`config.mk`:
```
export PLATFORM = ihp-sg13g2
export DESIGN_NAME = branch_resolver_flat
export DESIGN_NICKNAME = d
export VERILOG_FILES = /design/src/rtl/riscv_pkg.sv /design/src/rtl/branch_resolver_if.sv /design/src/rtl/sat_counter2.sv /design/src/rtl/branch_resolver.sv /design/src/flat_wrapper.sv
export SDC_FILE = /design/constraint.sdc
export NUM_CORES = 1
export LEC_CHECK = 0
export ABC_AREA = 0
export BUFFER_PORTS_ARGS = -buffer_cell sg13g2_buf_2
export CAP_MARGIN = 20
export CORE_MARGIN = 24
export CORE_UTILIZATION = 59
export CTS_BUF_LIST = sg13g2_buf_8
export DETAILED_ROUTE_END_ITERATION = 16
export PLACE_DENSITY_LB_ADDON = 0.1
export SETUP_SLACK_MARGIN = 0.4
export SLEW_MARGIN = 30
export SYNTH_ARGS = -nofsm -noshare
export SYNTH_HDL_FRONTEND = slang
export SYNTH_SLANG_ARGS = --single-unit
```
`constraint.sdc`:
```
create_clock -name CLK -period 3.9 [get_ports CLK]
set_input_delay 0.195 -clock CLK [delete_from_list [all_inputs] [get_ports CLK]]
set_output_delay 0.195 -clock CLK [all_outputs]
set_load 0.01 [all_outputs]
```
`src/rtl/riscv_pkg.sv`:
```
// ---------------------------------------------------------------------------
// riscv_pkg
// Shared definitions for the branch resolution logic:
//   - conditional-branch funct3 encodings (BEQ/BNE/BLT/BGE/BLTU/BGEU)
//   - the two-state resolver FSM encoding
//   - the reset value of every branch-history-table entry (weakly not-taken)
//   - the comparator-flag bit positions inside br_cond
// ---------------------------------------------------------------------------
package riscv_pkg;

  // Conditional branch funct3 encodings; 010 and 011 are reserved.
  localparam logic [2:0] F3_BEQ  = 3'b000;
  localparam logic [2:0] F3_BNE  = 3'b001;
  localparam logic [2:0] F3_BLT  = 3'b100;
  localparam logic [2:0] F3_BGE  = 3'b101;
  localparam logic [2:0] F3_BLTU = 3'b110;
  localparam logic [2:0] F3_BGEU = 3'b111;

  // Positions of the comparator flags inside br_cond = {eq, sgt, ugt}.
  localparam int COND_EQ  = 2;
  localparam int COND_SGT = 1;
  localparam int COND_UGT = 0;

  // Every BHT entry comes out of reset as weakly not-taken.
  localparam logic [1:0] BHT_RESET = 2'b01;

  // Resolver FSM: IDLE accepts branches, FLUSH holds the pipeline flush.
  typedef enum logic {
    IDLE  = 1'b0,
    FLUSH = 1'b1
  } br_state_e;

endpackage

```
`src/rtl/branch_resolver_if.sv`:
```
// ---------------------------------------------------------------------------
// branch_resolver_if
// Bundle of every signal between the pipeline and the branch resolver.
//   Fetch side   : if_pc (in), pred_taken (out, combinational)
//   Resolve side : br_valid/br_ready handshake, br_funct3, br_cond,
//                  br_pc, br_target, br_pred
//   Results      : flush, redirect_pc, illegal, br_count, miss_count
// The master modport is the pipeline; the slave modport is the resolver.
// ---------------------------------------------------------------------------
interface branch_resolver_if;

  logic [31:0] if_pc;
  logic        pred_taken;

  logic        br_valid;
  logic        br_ready;
  logic [2:0]  br_funct3;
  logic [2:0]  br_cond;
  logic [31:0] br_pc;
  logic [31:0] br_target;
  logic        br_pred;

  logic        flush;
  logic [31:0] redirect_pc;
  logic        illegal;
  logic [15:0] br_count;
  logic [15:0] miss_count;

  // Pipeline side: presents PCs and branches, consumes predictions/results.
  modport master (
    output if_pc, br_valid, br_funct3, br_cond, br_pc, br_target, br_pred,
    input  pred_taken, br_ready, flush, redirect_pc, illegal,
           br_count, miss_count
  );

  // Resolver side.
  modport slave (
    input  if_pc, br_valid, br_funct3, br_cond, br_pc, br_target, br_pred,
    output pred_taken, br_ready, flush, redirect_pc, illegal,
           br_count, miss_count
  );

endinterface

```
`src/rtl/sat_counter2.sv`:
```
// ---------------------------------------------------------------------------
// sat_counter2
// Next-value function of a 2-bit saturating counter (purely combinational).
//   cnt_i : current counter value
//   inc_i : 1 = count up (saturate at 11), 0 = count down (saturate at 00)
//   cnt_o : next counter value
// ---------------------------------------------------------------------------
module sat_counter2 (
  input  logic [1:0] cnt_i,
  input  logic       inc_i,
  output logic [1:0] cnt_o
);

  // Step one towards the requested direction, sticking at either end.
  always_comb begin
    cnt_o = cnt_i;
    if (inc_i) begin
      if (cnt_i != 2'b11) begin
        cnt_o = cnt_i + 2'd1;
      end
    end else begin
      if (cnt_i != 2'b00) begin
        cnt_o = cnt_i - 2'd1;
      end
    end
  end

endmodule

```
`src/rtl/branch_resolver.sv`:
```
// ---------------------------------------------------------------------------
// branch_resolver
// Resolves conditional branches, trains a 2-bit branch history table and
// requests a pipeline flush on a mispredict.
//   CLK : clock, all state changes on the rising edge
//   RST : asynchronous active-high reset
//   bus : branch_resolver_if.slave
//         if_pc      -> pred_taken   (combinational BHT lookup)
//         br_valid / br_ready        (br_ready combinational, high in IDLE)
//         br_funct3, br_cond, br_pc, br_target, br_pred (branch to resolve)
//         flush, redirect_pc, illegal, br_count, miss_count (registered)
// Parameters:
//   BHT_BITS     : log2 of the number of BHT entries
//   FLUSH_CYCLES : number of cycles flush stays high after a mispredict (1..7)
// ---------------------------------------------------------------------------
module branch_resolver
  import riscv_pkg::*;
#(
  parameter int BHT_BITS     = 4,
  parameter int FLUSH_CYCLES = 2
) (
  input logic              CLK,
  input logic              RST,
  branch_resolver_if.slave bus
);

  localparam int         BHT_ENTRIES = 1 << BHT_BITS;
  localparam logic [2:0] FLUSH_INIT  = 3'(FLUSH_CYCLES - 1);

  // Branch history table: one 2-bit saturating counter per entry.
  logic [1:0]          bht_q [BHT_ENTRIES];

  logic [BHT_BITS-1:0] lookupIdx;
  logic [BHT_BITS-1:0] updateIdx;
  logic [1:0]          bhtCur;
  logic [1:0]          bhtNext;
  logic                bhtWe;

  br_state_e           state_q, state_d;
  logic [2:0]          flushCnt_q, flushCnt_d;
  logic                flush_q, flush_d;
  logic [31:0]         redirectPc_q, redirectPc_d;
  logic                illegal_q, illegal_d;
  logic [15:0]         brCount_q, brCount_d;
  logic [15:0]         missCount_q, missCount_d;

  logic                condEq, condSgt, condUgt;
  logic                taken;
  logic                illegalF3;
  logic                accept;
  logic                unusedIfPcBits;

  // Word-aligned PCs: the low two bits never select a BHT entry.
  assign lookupIdx = bus.if_pc[BHT_BITS+1:2];
  assign updateIdx = bus.br_pc[BHT_BITS+1:2];

  // The remaining fetch-PC bits play no part in the lookup.
  assign unusedIfPcBits = ^{bus.if_pc[31:BHT_BITS+2], bus.if_pc[1:0]};

  // Prediction reads the registered table, so a same-cycle update to the
  // same entry is not yet visible and the pre-update value is returned.
  assign bus.pred_taken = bht_q[lookupIdx][1];

  // Branches are only taken while no flush is in progress.
  assign bus.br_ready = (state_q == IDLE);
  assign accept       = bus.br_valid && bus.br_ready;

  assign condEq  = bus.br_cond[COND_EQ];
  assign condSgt = bus.br_cond[COND_SGT];
  assign condUgt = bus.br_cond[COND_UGT];

  // Outcome decode from the comparator flags; reserved funct3 values
  // resolve as not taken and are flagged illegal.
  always_comb begin
    taken     = 1'b0;
    illegalF3 = 1'b0;
    case (bus.br_funct3)
      F3_BEQ:  taken = condEq;
      F3_BNE:  taken = !condEq;
      F3_BLT:  taken = !condEq && !condSgt;
      F3_BGE:  taken = condEq || condSgt;
      F3_BLTU: taken = !condEq && !condUgt;
      F3_BGEU: taken = condEq || condUgt;
      default: illegalF3 = 1'b1;
    endcase
  end

  // Saturating update of the entry addressed by the resolving branch.
  assign bhtCur = bht_q[updateIdx];

  sat_counter2 u_sat (
    .cnt_i (bhtCur),
    .inc_i (taken),
    .cnt_o (bhtNext)
  );

  // Next-state logic: IDLE accepts branches and counts them; a legal
  // mispredict loads the redirect PC and enters FLUSH, where the flush
  // counter runs down to zero before returning to IDLE. Branches offered
  // during FLUSH are never accepted, so nothing below reacts to them.
  always_comb begin
    state_d      = state_q;
    flushCnt_d   = flushCnt_q;
    flush_d      = flush_q;
    redirectPc_d = redirectPc_q;
    illegal_d    = 1'b0;
    brCount_d    = brCount_q;
    missCount_d  = missCount_q;
    bhtWe        = 1'b0;

    case (state_q)
      IDLE: begin
        if (accept) begin
          brCount_d = brCount_q + 16'd1;
          if (illegalF3) begin
            illegal_d = 1'b1;
          end else begin
            bhtWe = 1'b1;
            if (taken != bus.br_pred) begin
              missCount_d  = missCount_q + 16'd1;
              state_d      = FLUSH;
              flush_d      = 1'b1;
              flushCnt_d   = FLUSH_INIT;
              redirectPc_d = taken ? bus.br_target : (bus.br_pc + 32'd4);
            end
          end
        end
      end

      FLUSH: begin
        if (flushCnt_q == 3'd0) begin
          state_d = IDLE;
          flush_d = 1'b0;
        end else begin
          flushCnt_d = flushCnt_q - 3'd1;
        end
      end
    endcase
  end

  // State and result registers; reset aborts any flush in progress.
  always_ff @(posedge CLK or posedge RST) begin
    if (RST) begin
      state_q      <= IDLE;
      flushCnt_q   <= 3'd0;
      flush_q      <= 1'b0;
      redirectPc_q <= 32'd0;
      illegal_q    <= 1'b0;
      brCount_q    <= 16'd0;
      missCount_q  <= 16'd0;
    end else begin
      state_q      <= state_d;
      flushCnt_q   <= flushCnt_d;
      flush_q      <= flush_d;
      redirectPc_q <= redirectPc_d;
      illegal_q    <= illegal_d;
      brCount_q    <= brCount_d;
      missCount_q  <= missCount_d;
    end
  end

  // BHT storage: all entries return to weakly not-taken on reset.
  always_ff @(posedge CLK or posedge RST) begin
    if (RST) begin
      for (int i = 0; i < BHT_ENTRIES; i++) begin
        bht_q[i] <= BHT_RESET;
      end
    end else if (bhtWe) begin
      bht_q[updateIdx] <= bhtNext;
    end
  end

  assign bus.flush       = flush_q;
  assign bus.redirect_pc = redirectPc_q;
  assign bus.illegal     = illegal_q;
  assign bus.br_count    = brCount_q;
  assign bus.miss_count  = missCount_q;

endmodule

```
`src/flat_wrapper.sv`:
```
// flat-port wrapper written by rule: the top's interface ports become plain ports
module branch_resolver_flat import riscv_pkg::*;
#(
  parameter int BHT_BITS     = 4,
  parameter int FLUSH_CYCLES = 2
)
  (CLK, RST, bus_if_pc, bus_br_valid, bus_br_funct3, bus_br_cond, bus_br_pc, bus_br_target, bus_br_pred, bus_pred_taken, bus_br_ready, bus_flush, bus_redirect_pc, bus_illegal, bus_br_count, bus_miss_count);
  branch_resolver_if bus_i ();
  input logic CLK;
  input logic RST;
  input wire logic [$bits(bus_i.if_pc)-1:0] bus_if_pc;
  input wire logic [$bits(bus_i.br_valid)-1:0] bus_br_valid;
  input wire logic [$bits(bus_i.br_funct3)-1:0] bus_br_funct3;
  input wire logic [$bits(bus_i.br_cond)-1:0] bus_br_cond;
  input wire logic [$bits(bus_i.br_pc)-1:0] bus_br_pc;
  input wire logic [$bits(bus_i.br_target)-1:0] bus_br_target;
  input wire logic [$bits(bus_i.br_pred)-1:0] bus_br_pred;
  output wire logic [$bits(bus_i.pred_taken)-1:0] bus_pred_taken;
  output wire logic [$bits(bus_i.br_ready)-1:0] bus_br_ready;
  output wire logic [$bits(bus_i.flush)-1:0] bus_flush;
  output wire logic [$bits(bus_i.redirect_pc)-1:0] bus_redirect_pc;
  output wire logic [$bits(bus_i.illegal)-1:0] bus_illegal;
  output wire logic [$bits(bus_i.br_count)-1:0] bus_br_count;
  output wire logic [$bits(bus_i.miss_count)-1:0] bus_miss_count;
  assign bus_i.if_pc = bus_if_pc;
  assign bus_i.br_valid = bus_br_valid;
  assign bus_i.br_funct3 = bus_br_funct3;
  assign bus_i.br_cond = bus_br_cond;
  assign bus_i.br_pc = bus_br_pc;
  assign bus_i.br_target = bus_br_target;
  assign bus_i.br_pred = bus_br_pred;
  assign bus_pred_taken = bus_i.pred_taken;
  assign bus_br_ready = bus_i.br_ready;
  assign bus_flush = bus_i.flush;
  assign bus_redirect_pc = bus_i.redirect_pc;
  assign bus_illegal = bus_i.illegal;
  assign bus_br_count = bus_i.br_count;
  assign bus_miss_count = bus_i.miss_count;
  branch_resolver #(.BHT_BITS(BHT_BITS), .FLUSH_CYCLES(FLUSH_CYCLES)) u_core (.CLK(CLK), .RST(RST), .bus(bus_i));
endmodule
```
* Word level (Yosys, flattened, before mapping) *
Index checks and enable logic that the tools add are counted.
Widths: inputs -> output; s select.

word-level totals
  flip-flop bits (word level) = 102
  input bits = 106
  output and inout bits = 68
  logic and storage cells = 99

cells by class
  $add $sub $neg = 6
  order comparisons = 3
  equal/unequal tests = 12
  muxes and demuxes = 35
  bitwise logic cells = 3
  reductions and logical operators = 17

operators by type and width
  kind                   number
  $add 16x1->16 const B  2
  $add 32x3->32 const B  1
  $bwmux 32              1
  $mux 32                1
  $bmux 2 s4             2
  $mux 2                 8
  $mux 1                 14
  $eq 3x3->1 const B     4
  $mux 3                 4
  $ne 2x2->1 const B     6
  $reduce_and 4->1       3
  $ge 5x5->1 const B     2
  $not 4->5              2
  $demux 2 s4            1
  $logic_not 3->1        2
  $pmux 1 s6             1
  $pmux 3 s2             1
  $reduce_or 6->1        1
  $lt 5x1->1 const B     1
  $logic_and 1x1->1      4
  $pmux 1 s2             2
  $eq 3x1->1 const B     1
  $logic_not 1->1        3
  $sub 3x1->3 const B    1
  7 further kinds        8

* Logic depth before layout (Yosys ltp) *
Gate-level depths: netlist (run 1).

  depth after elaboration = 8
  depth in mapped cells = 11
  gate-level depth less buffers = 6

* Hierarchy *
From an unflattened synthesis (run 1), not the netlist that was laid out.

unflattened totals
  cell total of the unflattened synthesis = 481
  area total of the unflattened synthesis = 9912.0 um2

by module, submodules not included
  module           times used  cells an instance  area each (um2)  sequential area each (um2)
  branch_resolver  1           475                9857.6           4996.9
  sat_counter2     1           6                  54.4             0.0

* Worst setup path before layout (run 1) *
OpenSTA, ideal clock, no wires.

  path type = input to register
  start point = input port bus_br_pc[2]
  end point = register u_core.bht_q[11] (netlist bit)
  setup time = 118 ps
  arrival time = 1358 ps
  data required time = 3782 ps
  path slack = 2424 ps
  stages on the path = 10
  path through = buf_4 -> buf_4 -> mux4_1 -> nand2_1 -> nand4_1 -> a21o_1 -> o21ai_1 -> buf_1 -> buf_2 -> mux2_1

on the way
  word-level cells in the longest chain between the ends = 8

ends and longest elaborated chain
  element                                    line                                           text
  start: declaration                         flat_wrapper.sv:15                             input wire logic [$bits(bus_i.br_pc)-1:0] bus_br_pc;
  $not 4->5 (implied by the code) (*)        branch_resolver.sv:89, branch_resolver.sv:169
  $bmux 2 s4                                 branch_resolver.sv:89                          assign bhtCur = bht_q[updateIdx];
  $mux 2 (implied by the code) (2 in a row)  branch_resolver.sv:89
  $sub 2x1->2, or another cell as far along  sat_counter2.sv:23                             cnt_o = cnt_i - 2'd1;
  $mux 2, on equally long branches           sat_counter2.sv:22, sat_counter2.sv:18
  $mux 2                                     sat_counter2.sv:17                             if (inc_i) begin
  $bwmux 32 (*)                              branch_resolver.sv:169                         bht_q[updateIdx] <= bhtNext;
  end signal: indexed assignment             branch_resolver.sv:169
  end: declaration                           branch_resolver.sv:31                          logic [1:0] bht_q [BHT_ENTRIES];

Mark *: on every way between the ends. The rest lies on a longest branch, timed or not. The select of a mux whose other input is x is not followed.
A chain may end at the register's enable or synchronous reset.

* Worst setup path after layout (run 1) *
  start point = input port bus_br_funct3[0]
  end point = register u_core.redirectPc_q[22] (netlist: u_core.bus.redirect_pc[22])

on the way
  word-level cells in the longest chain between the ends = 4

ends and longest elaborated chain
  element                                   line                    text
  start: declaration                        flat_wrapper.sv:13      input wire logic [$bits(bus_i.br_funct3)-1:0] bus_br_funct3;
  $eq 3x3->1, or another cell as far along  branch_resolver.sv:77   case (bus.br_funct3)
  $pmux 1 s6                                branch_resolver.sv:77
  $ne 1x1->1                                branch_resolver.sv:119  if (taken != bus.br_pred) begin
  $reduce_and 4->1 (no source line)         --
  end signal: assignment                    branch_resolver.sv:155  redirectPc_q <= redirectPc_d;
  end: declaration                          branch_resolver.sv:42   logic [31:0] redirectPc_q, redirectPc_d;

Parallel ways exist; a longest one is shown, timed or not.

==> results.sh, run 1 <==
export IMPL_status="finished with violations"
export IMPL_violations="max-fanout violations"
export IMPL_grt_pass1_vias=4608
export IMPL_final_area_mm2=0.0118
export IMPL_die_height_um=179
export IMPL_finalHoldViolations=0
export IMPL_htreeDepth=4
export IMPL_yosysUniqueCellTypes=31
export IMPL_pwr_density_cell_mw_per_mm2=298
export IMPL_finalCritPeriodShare_pct=47.8
export IMPL_port_buffers=145
export IMPL_netlist_area_leader_share_pct=49.6
export IMPL_wirelength_mm=20.9
export IMPL_fin_skew_ps=9.30
export IMPL_slew_viol_final=0
export IMPL_rsz0062_at_grt="false"
export IMPL_fanout_violations=1
export IMPL_layoutNonFillerInstCount=697
export IMPL_fin_ws_ps=2030
export IMPL_antenna_found_initial=0
export IMPL_synth_top_area_cell="dfrbpq_1"
export IMPL_start_util_pct=61.9
export IMPL_worstReg2RegEnd="u_core.bht_q[20]"
export IMPL_n_antenna_cell=0
export IMPL_max_slew_margin_pct=87.1
export IMPL_post_route_util_pct=72.4
export IMPL_synthesis_nets=623
export IMPL_cts_tree="done"
export IMPL_ys_flop_type="dfrbpq_1"
export IMPL_worst_slew_pin_slew_ps=323
export IMPL_ff2ff_path_depth=6
export IMPL_worstHoldStart="bus_br_valid"
export IMPL_clk_path_buf_depth=2
export IMPL_core_area_mm2=0.0163
export IMPL_vias_per_cell=6.18
export IMPL_drc=0
export IMPL_drive_gt1_share_pct=23.5
export IMPL_critPathKind="in2reg"
export IMPL_setup_violations=0
export IMPL_crit_end="u_core.bus.redirect_pc[22]"
export IMPL_avgSynthCellArea_um2=19.5
export IMPL_synth_seq_area_share_pct=49.6
export IMPL_r2r_slack_ps=2340
export IMPL_cts_setup_buffers=0
export IMPL_first_iter_violations=221
export IMPL_taps=0
export IMPL_hold_class="in2reg"
export IMPL_fin_setup_tns_ps=0
export IMPL_clkTransAtPathRegs_ps=30
export IMPL_synth_warnings=1
export IMPL_cp_required_ps=4010
export IMPL_synthMostInstantiatedCell="dfrbpq_1"
export IMPL_fmax_mhz=536
export IMPL_crit_path_start="bus_br_funct3[0]"
export IMPL_crit_path_start_kind="input port"
export IMPL_insertion_delay_ps=230
export IMPL_critPathCaptureType="flop"
export IMPL_path_max_fanout=8
export IMPL_grt_overflow=0
export IMPL_cts_sinks=102
export IMPL_wire_per_inst_um=29.9
export IMPL_die_w_um=179
export IMPL_grt_pass1_wl_mm=32.2
export IMPL_ys_ff_latch=102
export IMPL_syn_instance_count=517
export IMPL_vias=4308
export IMPL_ioPinCount=174
export IMPL_grt_max_degree=17
export IMPL_p_leak_nw=351
export IMPL_cts_root_buf="buf_8"
export IMPL_num_nets_final=795
export IMPL_min_period_ps=1870
export IMPL_gp_congestion=0.550
export IMPL_place_hpwl_mm=17.1
export IMPL_total_power_mw=3.52
export IMPL_row_count=33
export IMPL_peakVddDrop_uv=5420
export IMPL_dp_cells=670
export IMPL_hold_buffers=0
export IMPL_synth_common_cells="dfrbpq_1 (102), mux2_1 (66), nor2_1 (41)"
export IMPL_drtAntennaViolNets=0
export IMPL_place_area_mm2=0.0113
export IMPL_die_area_mm2=0.0319
export IMPL_cts_buffers=17
export IMPL_pre_cts_ws_ps=1800
export IMPL_grt_use_total_pct=8.97
export IMPL_dr_pass1_iters=4
export IMPL_r2r_start="u_core.state_q"
export IMPL_whs_ps=215
export IMPL_syn_to_final_growth_pct=17.1
export IMPL_cp_arrival_ps=1980
export IMPL_synth_area_leaders="dfrbpq_1 (50%), mux2_1 (12%), xnor2_1 (5.0%)"
export IMPL_netlist_area_mm2=0.0101
export IMPL_cts_resized=0
export IMPL_drv_cap=0
[sequential cells by signal, summed over array words and instances, names as in the netlist]
register / flops
u_core.bht_q: 32
u_core.bus.redirect_pc: 32
u_core.bus.br_count: 16
u_core.bus.miss_count: 16
u_core.flushCnt_q: 3
u_core.bus.flush: 1
u_core.bus.illegal: 1
u_core.state_q: 1
[power by group]
part | switching (mW) | internal [mW]
Combinational | 0.361 | 0.442
Sequential | 0.176 | 1.95
Clock | 0.260 | 0.326
Total | 0.798 | 2.72
[critical path, cell delays in order]
cell      delay [ps]
buf_2             90
or4_1            100
nand3_1           70
a221oi_1         240
buf_1            210
buf_1            220
buf_1            200
buf_1            210
buf_1            190
nor2_1            60
a21oi_1           90
mux2_1           110
[cell usage in the layout (no fill, tap or decap), types with 7 or more instances in the layout]
| cell type | count |
|---|---|
| a21oi_1 | 30 |
| and2_1 | 10 |
| buf_1 | 42 |
| buf_2 | 145 |
| buf_8 | 17 |
| dfrbpq_1 | 102 |
| inv_1 | 23 |
| mux2_1 | 66 |
| mux4_1 | 13 |
| nand2_1 | 36 |
| nand3_1 | 26 |
| nand4_1 | 23 |
| nor2_1 | 41 |
| nor2b_1 | 7 |
| nor3_1 | 11 |
| o21ai_1 | 8 |
| xnor2_1 | 35 |
| xor2_1 | 28 |
[cell type report]
| class | count | area [um^2] |
|---|---|---|
| inverter | 13 | 70.8 |
| multi-input combinational | 368 | 4660 |
| fill | 758 | 4490 |
| clock inverter | 10 | 54.4 |
| sequential | 102 | 5000 |
| timing repair buffer | 187 | 1620 |
| clock buffer | 17 | 401 |
[metal layers]
| metal | wire length, um | up-vias | track usage [%] |
|---|---|---|---|
| Metal5 | 3 | - | 0 |
| Metal4 | 455 | 2 | 0 |
| Metal3 | 8850 | 88 | 13.2 |
| Metal2 | 11600 | 1968 | 23.9 |
| Metal1 | - | 2250 | - |
[how the worst min path moves through the flow]
stage	endpoint	slack, ps	cells after the start
3_5_place_dp	u_core.bus.br_count[15]	270	1
2_1_floorplan	u_core.flushCnt_q[2]	280	2
3_3_place_gp	u_core.bus.br_count[15]	270	1
5_1_grt	u_core.bus.redirect_pc[25]	190	3
6_report	u_core.bus.illegal	210	3
4_1_cts	u_core.bus.illegal	210	3
[kinds of logic after synthesis]
kind of cell	synth area share, %
buffers and inverters	4.23
AO/OA/AOI/OAI	4.66
multiplexers	16.8
flip-flops	49.6
XOR/XNOR	9.07
AND/OR/NAND/NOR	15.7
Note: power is estimated with default switching activity, not from simulation.
==> run 2, diff against run 1 <==
--- a/config.mk
+++ b/config.mk
@@ -5,11 +5,11 @@
 export SDC_FILE = /design/constraint.sdc
 export NUM_CORES = 1
 export LEC_CHECK = 0
-export ABC_AREA = 0
+export ABC_AREA = 1
 export BUFFER_PORTS_ARGS = -buffer_cell sg13g2_buf_2
 export CAP_MARGIN = 20
 export CORE_MARGIN = 24
-export CORE_UTILIZATION = 59
+export CORE_UTILIZATION = 48
 export CTS_BUF_LIST = sg13g2_buf_8
 export DETAILED_ROUTE_END_ITERATION = 16
 export PLACE_DENSITY_LB_ADDON = 0.1
==> constraint.sdc (replaced) <==
create_clock -name CLK -period 1.7 [get_ports CLK]
set_input_delay 0.085 -clock CLK [delete_from_list [all_inputs] [get_ports CLK]]
set_output_delay 0.085 -clock CLK [all_outputs]
set_load 0.01 [all_outputs]
==> run 2 against run 1 <==
Net effect:
- the run still ends with max-fanout violations unresolved
- clock skew decreased by 3.4 ps
- non-clock buffer count increased by 86
- clock-buffer cell count unchanged
- die area increased by 11%
- flip-flop and latch count unchanged
- wire length increased by 13%
- final cell count increased by 30%
- critical path type unchanged
- largest cell class unchanged
==> results.sh, run 2 <==
export IMPL_row_count=36
export IMPL_synth_warnings=1
export IMPL_wire_per_inst_um=26.0
export IMPL_fin_ws_ps=73.8
export IMPL_path_max_fanout=4
export IMPL_place_hpwl_mm=18.5
export IMPL_start_util_pct=49.7
export IMPL_synth_seq_area_share_pct=52.7
export IMPL_crit_path_start_kind="input port"
export IMPL_violations="max-fanout violations"
export IMPL_seqPwrFrac_pct=59.3
export IMPL_grt_pass1_vias=5144
export IMPL_combPwrFrac_pct=23.5
export IMPL_status="finished with violations"
export IMPL_rsz0062_at_grt="true"
export IMPL_wl_metal3_mm=10.2
export IMPL_ys_ff_latch=102
export IMPL_post_route_util_pct=66.1
export IMPL_ys_flop_type="dfrbpq_1"
export IMPL_peakVddDrop_uv=11800
export IMPL_regArea_mm2=0.00501
export IMPL_synth_top_area_cell="dfrbpq_1"
export IMPL_drtAntennaViolNets=0
export IMPL_p_int_mw=5.96
export IMPL_cts_root_buf="buf_8"
export IMPL_synth_common_cells="dfrbpq_1 (102), nand2_1 (102), inv_1 (84)"
export IMPL_cp_required_ps=1810
export IMPL_antenna_found_initial=0
export IMPL_synthMuxAreaShare_pct=0
export IMPL_finalHoldViolations=0
export IMPL_dr_pass1_iters=4
export IMPL_metal2Wirelength_mm=12.5
export IMPL_critPathCaptureType="flop"
export IMPL_die_height_um=189
export IMPL_cp_arrival_ps=1730
export IMPL_vias_per_cell=5.71
export IMPL_pwr_density_cell_mw_per_mm2=626
export IMPL_ioPinCount=174
export IMPL_first_iter_violations=326
export IMPL_synth_area_leaders="dfrbpq_1 (53%), nand2_1 (7.8%), o21ai_1 (6.2%)"
export IMPL_syn_instance_count=626
export IMPL_clk_path_buf_depth=2
export IMPL_synthesis_nets=732
export IMPL_hold_class="in2reg"
export IMPL_p_leak_nw=480
export IMPL_max_slew_margin_pct=90.5
export IMPL_insertion_delay_ps=230
export IMPL_fmax_mhz=615
export IMPL_drc=0
export IMPL_fanout_violations=1
export IMPL_finalCritPeriodShare_pct=95.7
export IMPL_nFillCells=1002
export IMPL_fin_skew_ps=5.86
export IMPL_grt_overflow=0
export IMPL_cts_sinks=102
export IMPL_netlist_area_leader_share_pct=52.7
export IMPL_avgSynthCellArea_um2=15.2
export IMPL_total_power_mw=7.90
export IMPL_die_w_um=189
export IMPL_grt_pass1_wl_mm=35.7
export IMPL_grt_max_degree=17
export IMPL_worst_slew_pin_slew_ps=237
export IMPL_multi_input_area_mm2=0.00409
export IMPL_syn_to_final_growth_pct=33.0
export IMPL_synthXorXnorAreaFrac_pct=5.20
export IMPL_wl_metal4_um=848
export IMPL_setup_violations=0
export IMPL_swShare_pct=24.5
export IMPL_n_antenna_cell=0
export IMPL_vias=5163
export IMPL_drv_cap=0
export IMPL_pre_cts_ws_ps=-153
export IMPL_taps=0
export IMPL_gp_congestion=0.596
export IMPL_cts_buffers=17
export IMPL_mostFrequentLayoutCell="buf_2"
export IMPL_core_area_mm2=0.0191
export IMPL_synth_compound_area_share_pct=16.6
export IMPL_die_area_mm2=0.0356
export IMPL_final_cell_mix="buf_2 (167), dfrbpq_1 (96), buf_1 (87), nand2_1 (86), inv_1 (80)"
export IMPL_synth_comb_area_leader="simple AND/OR/NAND/NOR gates"
export IMPL_slew_viol_final=0
export IMPL_yosysUniqueCellTypes=26
export IMPL_clock_power_share_pct=17.2
export IMPL_wirelength_mm=23.5
export IMPL_htreeDepth=4
export IMPL_critPathKind="in2reg"
export IMPL_port_buffers=145
export IMPL_grt_use_total_pct=8.74
export IMPL_clkTransAtPathRegs_ps=40
export IMPL_min_period_ps=1630
export IMPL_power_switching_mw=1.94
export IMPL_drive_gt1_share_pct=30.9
export IMPL_num_nets_final=1002
export IMPL_netlist_area_mm2=0.00949
export IMPL_cts_tree="done"
export IMPL_yosys_area_share_simple_pct=18.9
[run 2: cells by family (layout without fill, tap and decap cells)]
| kind of cell | Yosys count | in the layout |
|---|---|---|
| XOR/XNOR | 34 | 34 |
| AO/OA/AOI/OAI | 165 | 165 |
| buffers and inverters | 106 | 384 |
| flip-flops | 102 | 102 |
| AND/OR/NAND/NOR | 219 | 219 |
[run 2: critical path, cell delays in order]
cell and delay, ps:
buf_16 50, nand2_2 70, nor2_2 80, nand4_1 140, nor3_2 140, nand4_1 160, nor3_2 110, nand4_1 200
nor3_2 120, buf_1 140, nand2_1 90, nor2b_2 80, a21o_1 120, a21oi_1 60, o21ai_1 70
[run 2: layout make-up]
| type | instances | share of cell area [%] |
|---|---|---|
| Clock inverter | 10 | 0.432 |
| Sequential cell | 102 | 39.7 |
| Timing Repair Buffer | 273 | 20.2 |
| Multi-Input combinational cell | 418 | 32.4 |
| Inverter | 84 | 4.03 |
| Clock buffer | 17 | 3.18 |
[run 2: worst paths after layout]
kind / from / end / slack, ps / depth (start not counted)
worst max-delay path: bus_br_pc[3] / u_core.bus.redirect_pc[27] / 70 / 15
worst min-delay path: bus_br_target[15] / u_core.bus.redirect_pc[15] / 50 / 3
worst max register to register: u_core.bus.miss_count[1] / u_core.bus.miss_count[8] / 180 / 16
worst min register to register: u_core.bus.br_count[15] / u_core.bus.br_count[15] / 280 / 1
max in group asynchronous: RST / u_core.bus.redirect_pc[28] / 1030 / 4
min in group asynchronous: RST / u_core.bus.br_count[12] / 100 / 2
[run 2: repair_timing]
item	in CTS	in global routing
endpoints found under the setup margin	74	78
hold buffers	1	0
gates resized for setup	45	79
endpoints found under the hold margin	1	0
setup buffers	23	23
pin swaps	11	26
[run 2: power by group through the flow]
| stage | sequential [mW] | combinational [mW] | clock (mW) |
|---|---|---|---|
| global placement | 4.70 | 1.64 | 0 |
| finish | 4.68 | 1.86 | 1.36 |
| detailed placement | 4.73 | 1.66 | 0 |
| CTS | 4.69 | 1.75 | 1.39 |
| global route | 4.76 | 2.07 | 1.47 |
| floorplan | 4.74 | 0.770 | 0 |
[run 2: through the flow]
stage | cells | TNS (ps) | area, um^2 | hold WS (ps)
detailed placement | 830 | -1040 | 11300 | 247
finish | 904 | 0 | 12600 | 50.0
global route | 904 | -988 | 12600 | 42.0
floorplan | 626 | -1260 | 9540 | 143
global placement | 830 | -382 | 11300 | 233
CTS | 881 | 0 | 12100 | 34.2
[run 2: per-layer routing]
metal | vias up | share of wire [%] | GRT usage, %
Metal2 | 2346 | 53 | 22.5
Metal4 | 0 | 3.6 | 0.0869
Metal5 | - | 0 | 0
Metal3 | 120 | 43 | 13.4
Metal1 | 2697 | - | -
==> run 3, diff against run 2 <==
--- a/config.mk
+++ b/config.mk
@@ -10,11 +10,11 @@
 export CAP_MARGIN = 20
 export CORE_MARGIN = 24
 export CORE_UTILIZATION = 48
-export CTS_BUF_LIST = sg13g2_buf_8
+export CTS_BUF_LIST = sg13g2_buf_16
 export DETAILED_ROUTE_END_ITERATION = 16
 export PLACE_DENSITY_LB_ADDON = 0.1
 export SETUP_SLACK_MARGIN = 0.4
-export SLEW_MARGIN = 30
+export SLEW_MARGIN = 20
 export SYNTH_ARGS = -nofsm -noshare
 export SYNTH_HDL_FRONTEND = slang
 export SYNTH_SLANG_ARGS = --single-unit
==> run 3 against run 2 <==
Net effect:
- the flow still finishes with violations (max-fanout violations)
- largest cell class unchanged
- global-route usage about the same
- clock-buffer cell count unchanged
- first-iteration DRC count down 19%
- flip-flop and latch count unchanged
- worst hold slack worse by 16 ps
- wire length up 1.2%
- utilization up 2.5 points
==> results.sh, run 3 (synthesis results as in run 2) <==
export IMPL_min_period_ps=1670
export IMPL_htreeDepth=4
export IMPL_taps=0
export IMPL_wirelength_mm=23.8
export IMPL_r2r_start="u_core.state_q"
export IMPL_cts_sinks=102
export IMPL_clkTransAtPathRegs_ps=30
export IMPL_combPwrFrac_pct=21.6
export IMPL_slew_viol_final=0
export IMPL_drive_gt1_share_pct=30.8
export IMPL_swShare_pct=23.5
export IMPL_status="finished with violations"
export IMPL_crit_path_start_kind="input port"
export IMPL_grt_overflow=0
export IMPL_power_switching_mw=2.06
export IMPL_vias_per_cell=5.69
export IMPL_grt_max_degree=17
export IMPL_clock_power_share_pct=24.9
export IMPL_cp_arrival_ps=1760
export IMPL_die_area_mm2=0.0356
export IMPL_fin_skew_ps=15.2
export IMPL_nFillCells=956
export IMPL_vias=5159
export IMPL_num_nets_final=1005
export IMPL_fanout_violations=1
export IMPL_whs_ps=33.9
export IMPL_drv_cap=0
export IMPL_mostFrequentLayoutCell="buf_2"
export IMPL_hold_buffers=0
export IMPL_ff2ff_path_depth=17
export IMPL_r2r_slack_ps=160
export IMPL_drtAntennaViolNets=0
export IMPL_finalHoldViolations=0
export IMPL_worstReg2RegEnd="u_core.bus.miss_count[8]"
export IMPL_ioPinCount=174
export IMPL_seqPwrFrac_pct=53.5
export IMPL_port_buffers=145
export IMPL_n_antenna_cell=0
export IMPL_grt_use_total_pct=8.72
export IMPL_max_slew_margin_pct=90.6
export IMPL_layoutNonFillerInstCount=907
export IMPL_insertion_delay_ps=220
export IMPL_cp_required_ps=1790
export IMPL_drc=0
export IMPL_worst_slew_pin_slew_ps=235
export IMPL_clk_path_buf_depth=2
export IMPL_row_count=36
export IMPL_grt_pass1_wl_mm=35.8
export IMPL_first_iter_violations=263
export IMPL_rsz0062_at_grt="true"
export IMPL_p_leak_nw=467
export IMPL_place_hpwl_mm=18.5
export IMPL_hold_class="in2reg"
export IMPL_p_int_mw=6.71
export IMPL_die_w_um=189
export IMPL_pwr_density_cell_mw_per_mm2=670
export IMPL_syn_to_final_growth_pct=38.1
export IMPL_path_max_fanout=4
export IMPL_dp_cells=830
export IMPL_min_path_cells=2
export IMPL_cts_root_buf="buf_16"
export IMPL_dr_pass1_iters=4
export IMPL_grt_pass1_vias=5172
export IMPL_worstHoldStart="bus_br_funct3[2]"
export IMPL_final_cell_mix="buf_2 (164), dfrbpq_1 (95), buf_1 (90), nand2_1 (88), inv_1 (79)"
export IMPL_critPathCaptureType="flop"
export IMPL_setup_violations=0
export IMPL_start_util_pct=49.7
export IMPL_wire_per_inst_um=26.2
export IMPL_finalCritPeriodShare_pct=98.1
export IMPL_core_area_mm2=0.0191
export IMPL_fmax_mhz=600
export IMPL_cts_buffers=17
export IMPL_gp_congestion=0.596
export IMPL_antenna_found_initial=0
export IMPL_holdPathEnd="u_core.bus.illegal"
export IMPL_cts_tree="done"
export IMPL_violations="max-fanout violations"
export IMPL_peakVddDrop_uv=8060
export IMPL_critPathKind="in2reg"
export IMPL_die_height_um=189
==> run 3: per-stage QoR <==
| step | cell area (um^2) | setup TNS [ps] | setup WS (ps) | total power [mW] | util, % |
|---|---|---|---|---|---|
| 2_1_floorplan | 9540 | -1260 | -265 | 5.51 | - |
| 4_1_cts | 12600 | 0 | 107 | 8.69 | 65.9 |
| 6_report | 13100 | 0 | 32.0 | 8.77 | 68.7 |
| 5_1_grt | 13100 | -1360 | -228 | 9.16 | 68.7 |
| 3_3_place_gp | 11300 | -382 | -84.9 | 6.33 | 59.2 |
| 3_5_place_dp | 11300 | -1040 | -153 | 6.39 | 59.2 |
==> run 3: repair_timing <==
item	in CTS	in global routing
pin swaps	13	27
setup buffers	27	23
hold endpoints to repair	0	0
gates resized for setup	54	77
endpoints found under the setup margin	73	77
==> run 3: worst max path at each step <==
stage                            start                          to  slack (ps)
after detailed placement  bus_br_pc[3]  u_core.bus.redirect_pc[30]        -150
after global placement    bus_br_pc[3]  u_core.bus.redirect_pc[31]         -80
after CTS                 bus_br_pc[3]  u_core.bus.redirect_pc[30]         110
after global routing      bus_br_pc[3]  u_core.bus.redirect_pc[31]        -230
final                     bus_br_pc[3]  u_core.bus.redirect_pc[25]          30
after floorplan           bus_br_pc[3]  u_core.bus.redirect_pc[31]        -270
==> run 3: area by class of cell <==
class / count / area, um^2 / area share, %
clock buffers: 17 / 771 / 5.89
clock inverters: 10 / 54.4 / 0.416
inverters: 84 / 510 / 3.89
multi-input cells: 418 / 4080 / 31.1
flip-flops and latches: 102 / 5010 / 38.2
repair buffers: 276 / 2670 / 20.4
==> run 3: power by group through the flow <==
stage,Sequential [mW],Clock [mW],Combinational [mW]
finish,4.69,2.19,1.90
global route,4.76,2.30,2.11
CTS,4.70,2.21,1.78
detailed placement,4.73,0,1.66
global placement,4.70,0,1.64
floorplan,4.74,0,0.770
==> run 3: worst max-delay path, cell delays in order <==
cell,delay (ps)
buf_16,50
nand2_2,70
nor2_2,80
nand4_1,140
nor3_2,130
nand4_1,190
nor3_2,120
nand4_1,210
nor3_2,120
buf_1,150
nand2_1,80
nor2b_2,80
buf_1,90
nor3_2,30
a21oi_1,70
o21ai_1,70
==> run 3: per-layer routing <==
metal | wire [um] | part of all wire, % | GRT usage (%)
Metal5 | 0 | 0 | 0
Metal4 | 773 | 3.2 | 0.261
Metal3 | 10300 | 43 | 13.4
Metal2 | 12800 | 54 | 22.2
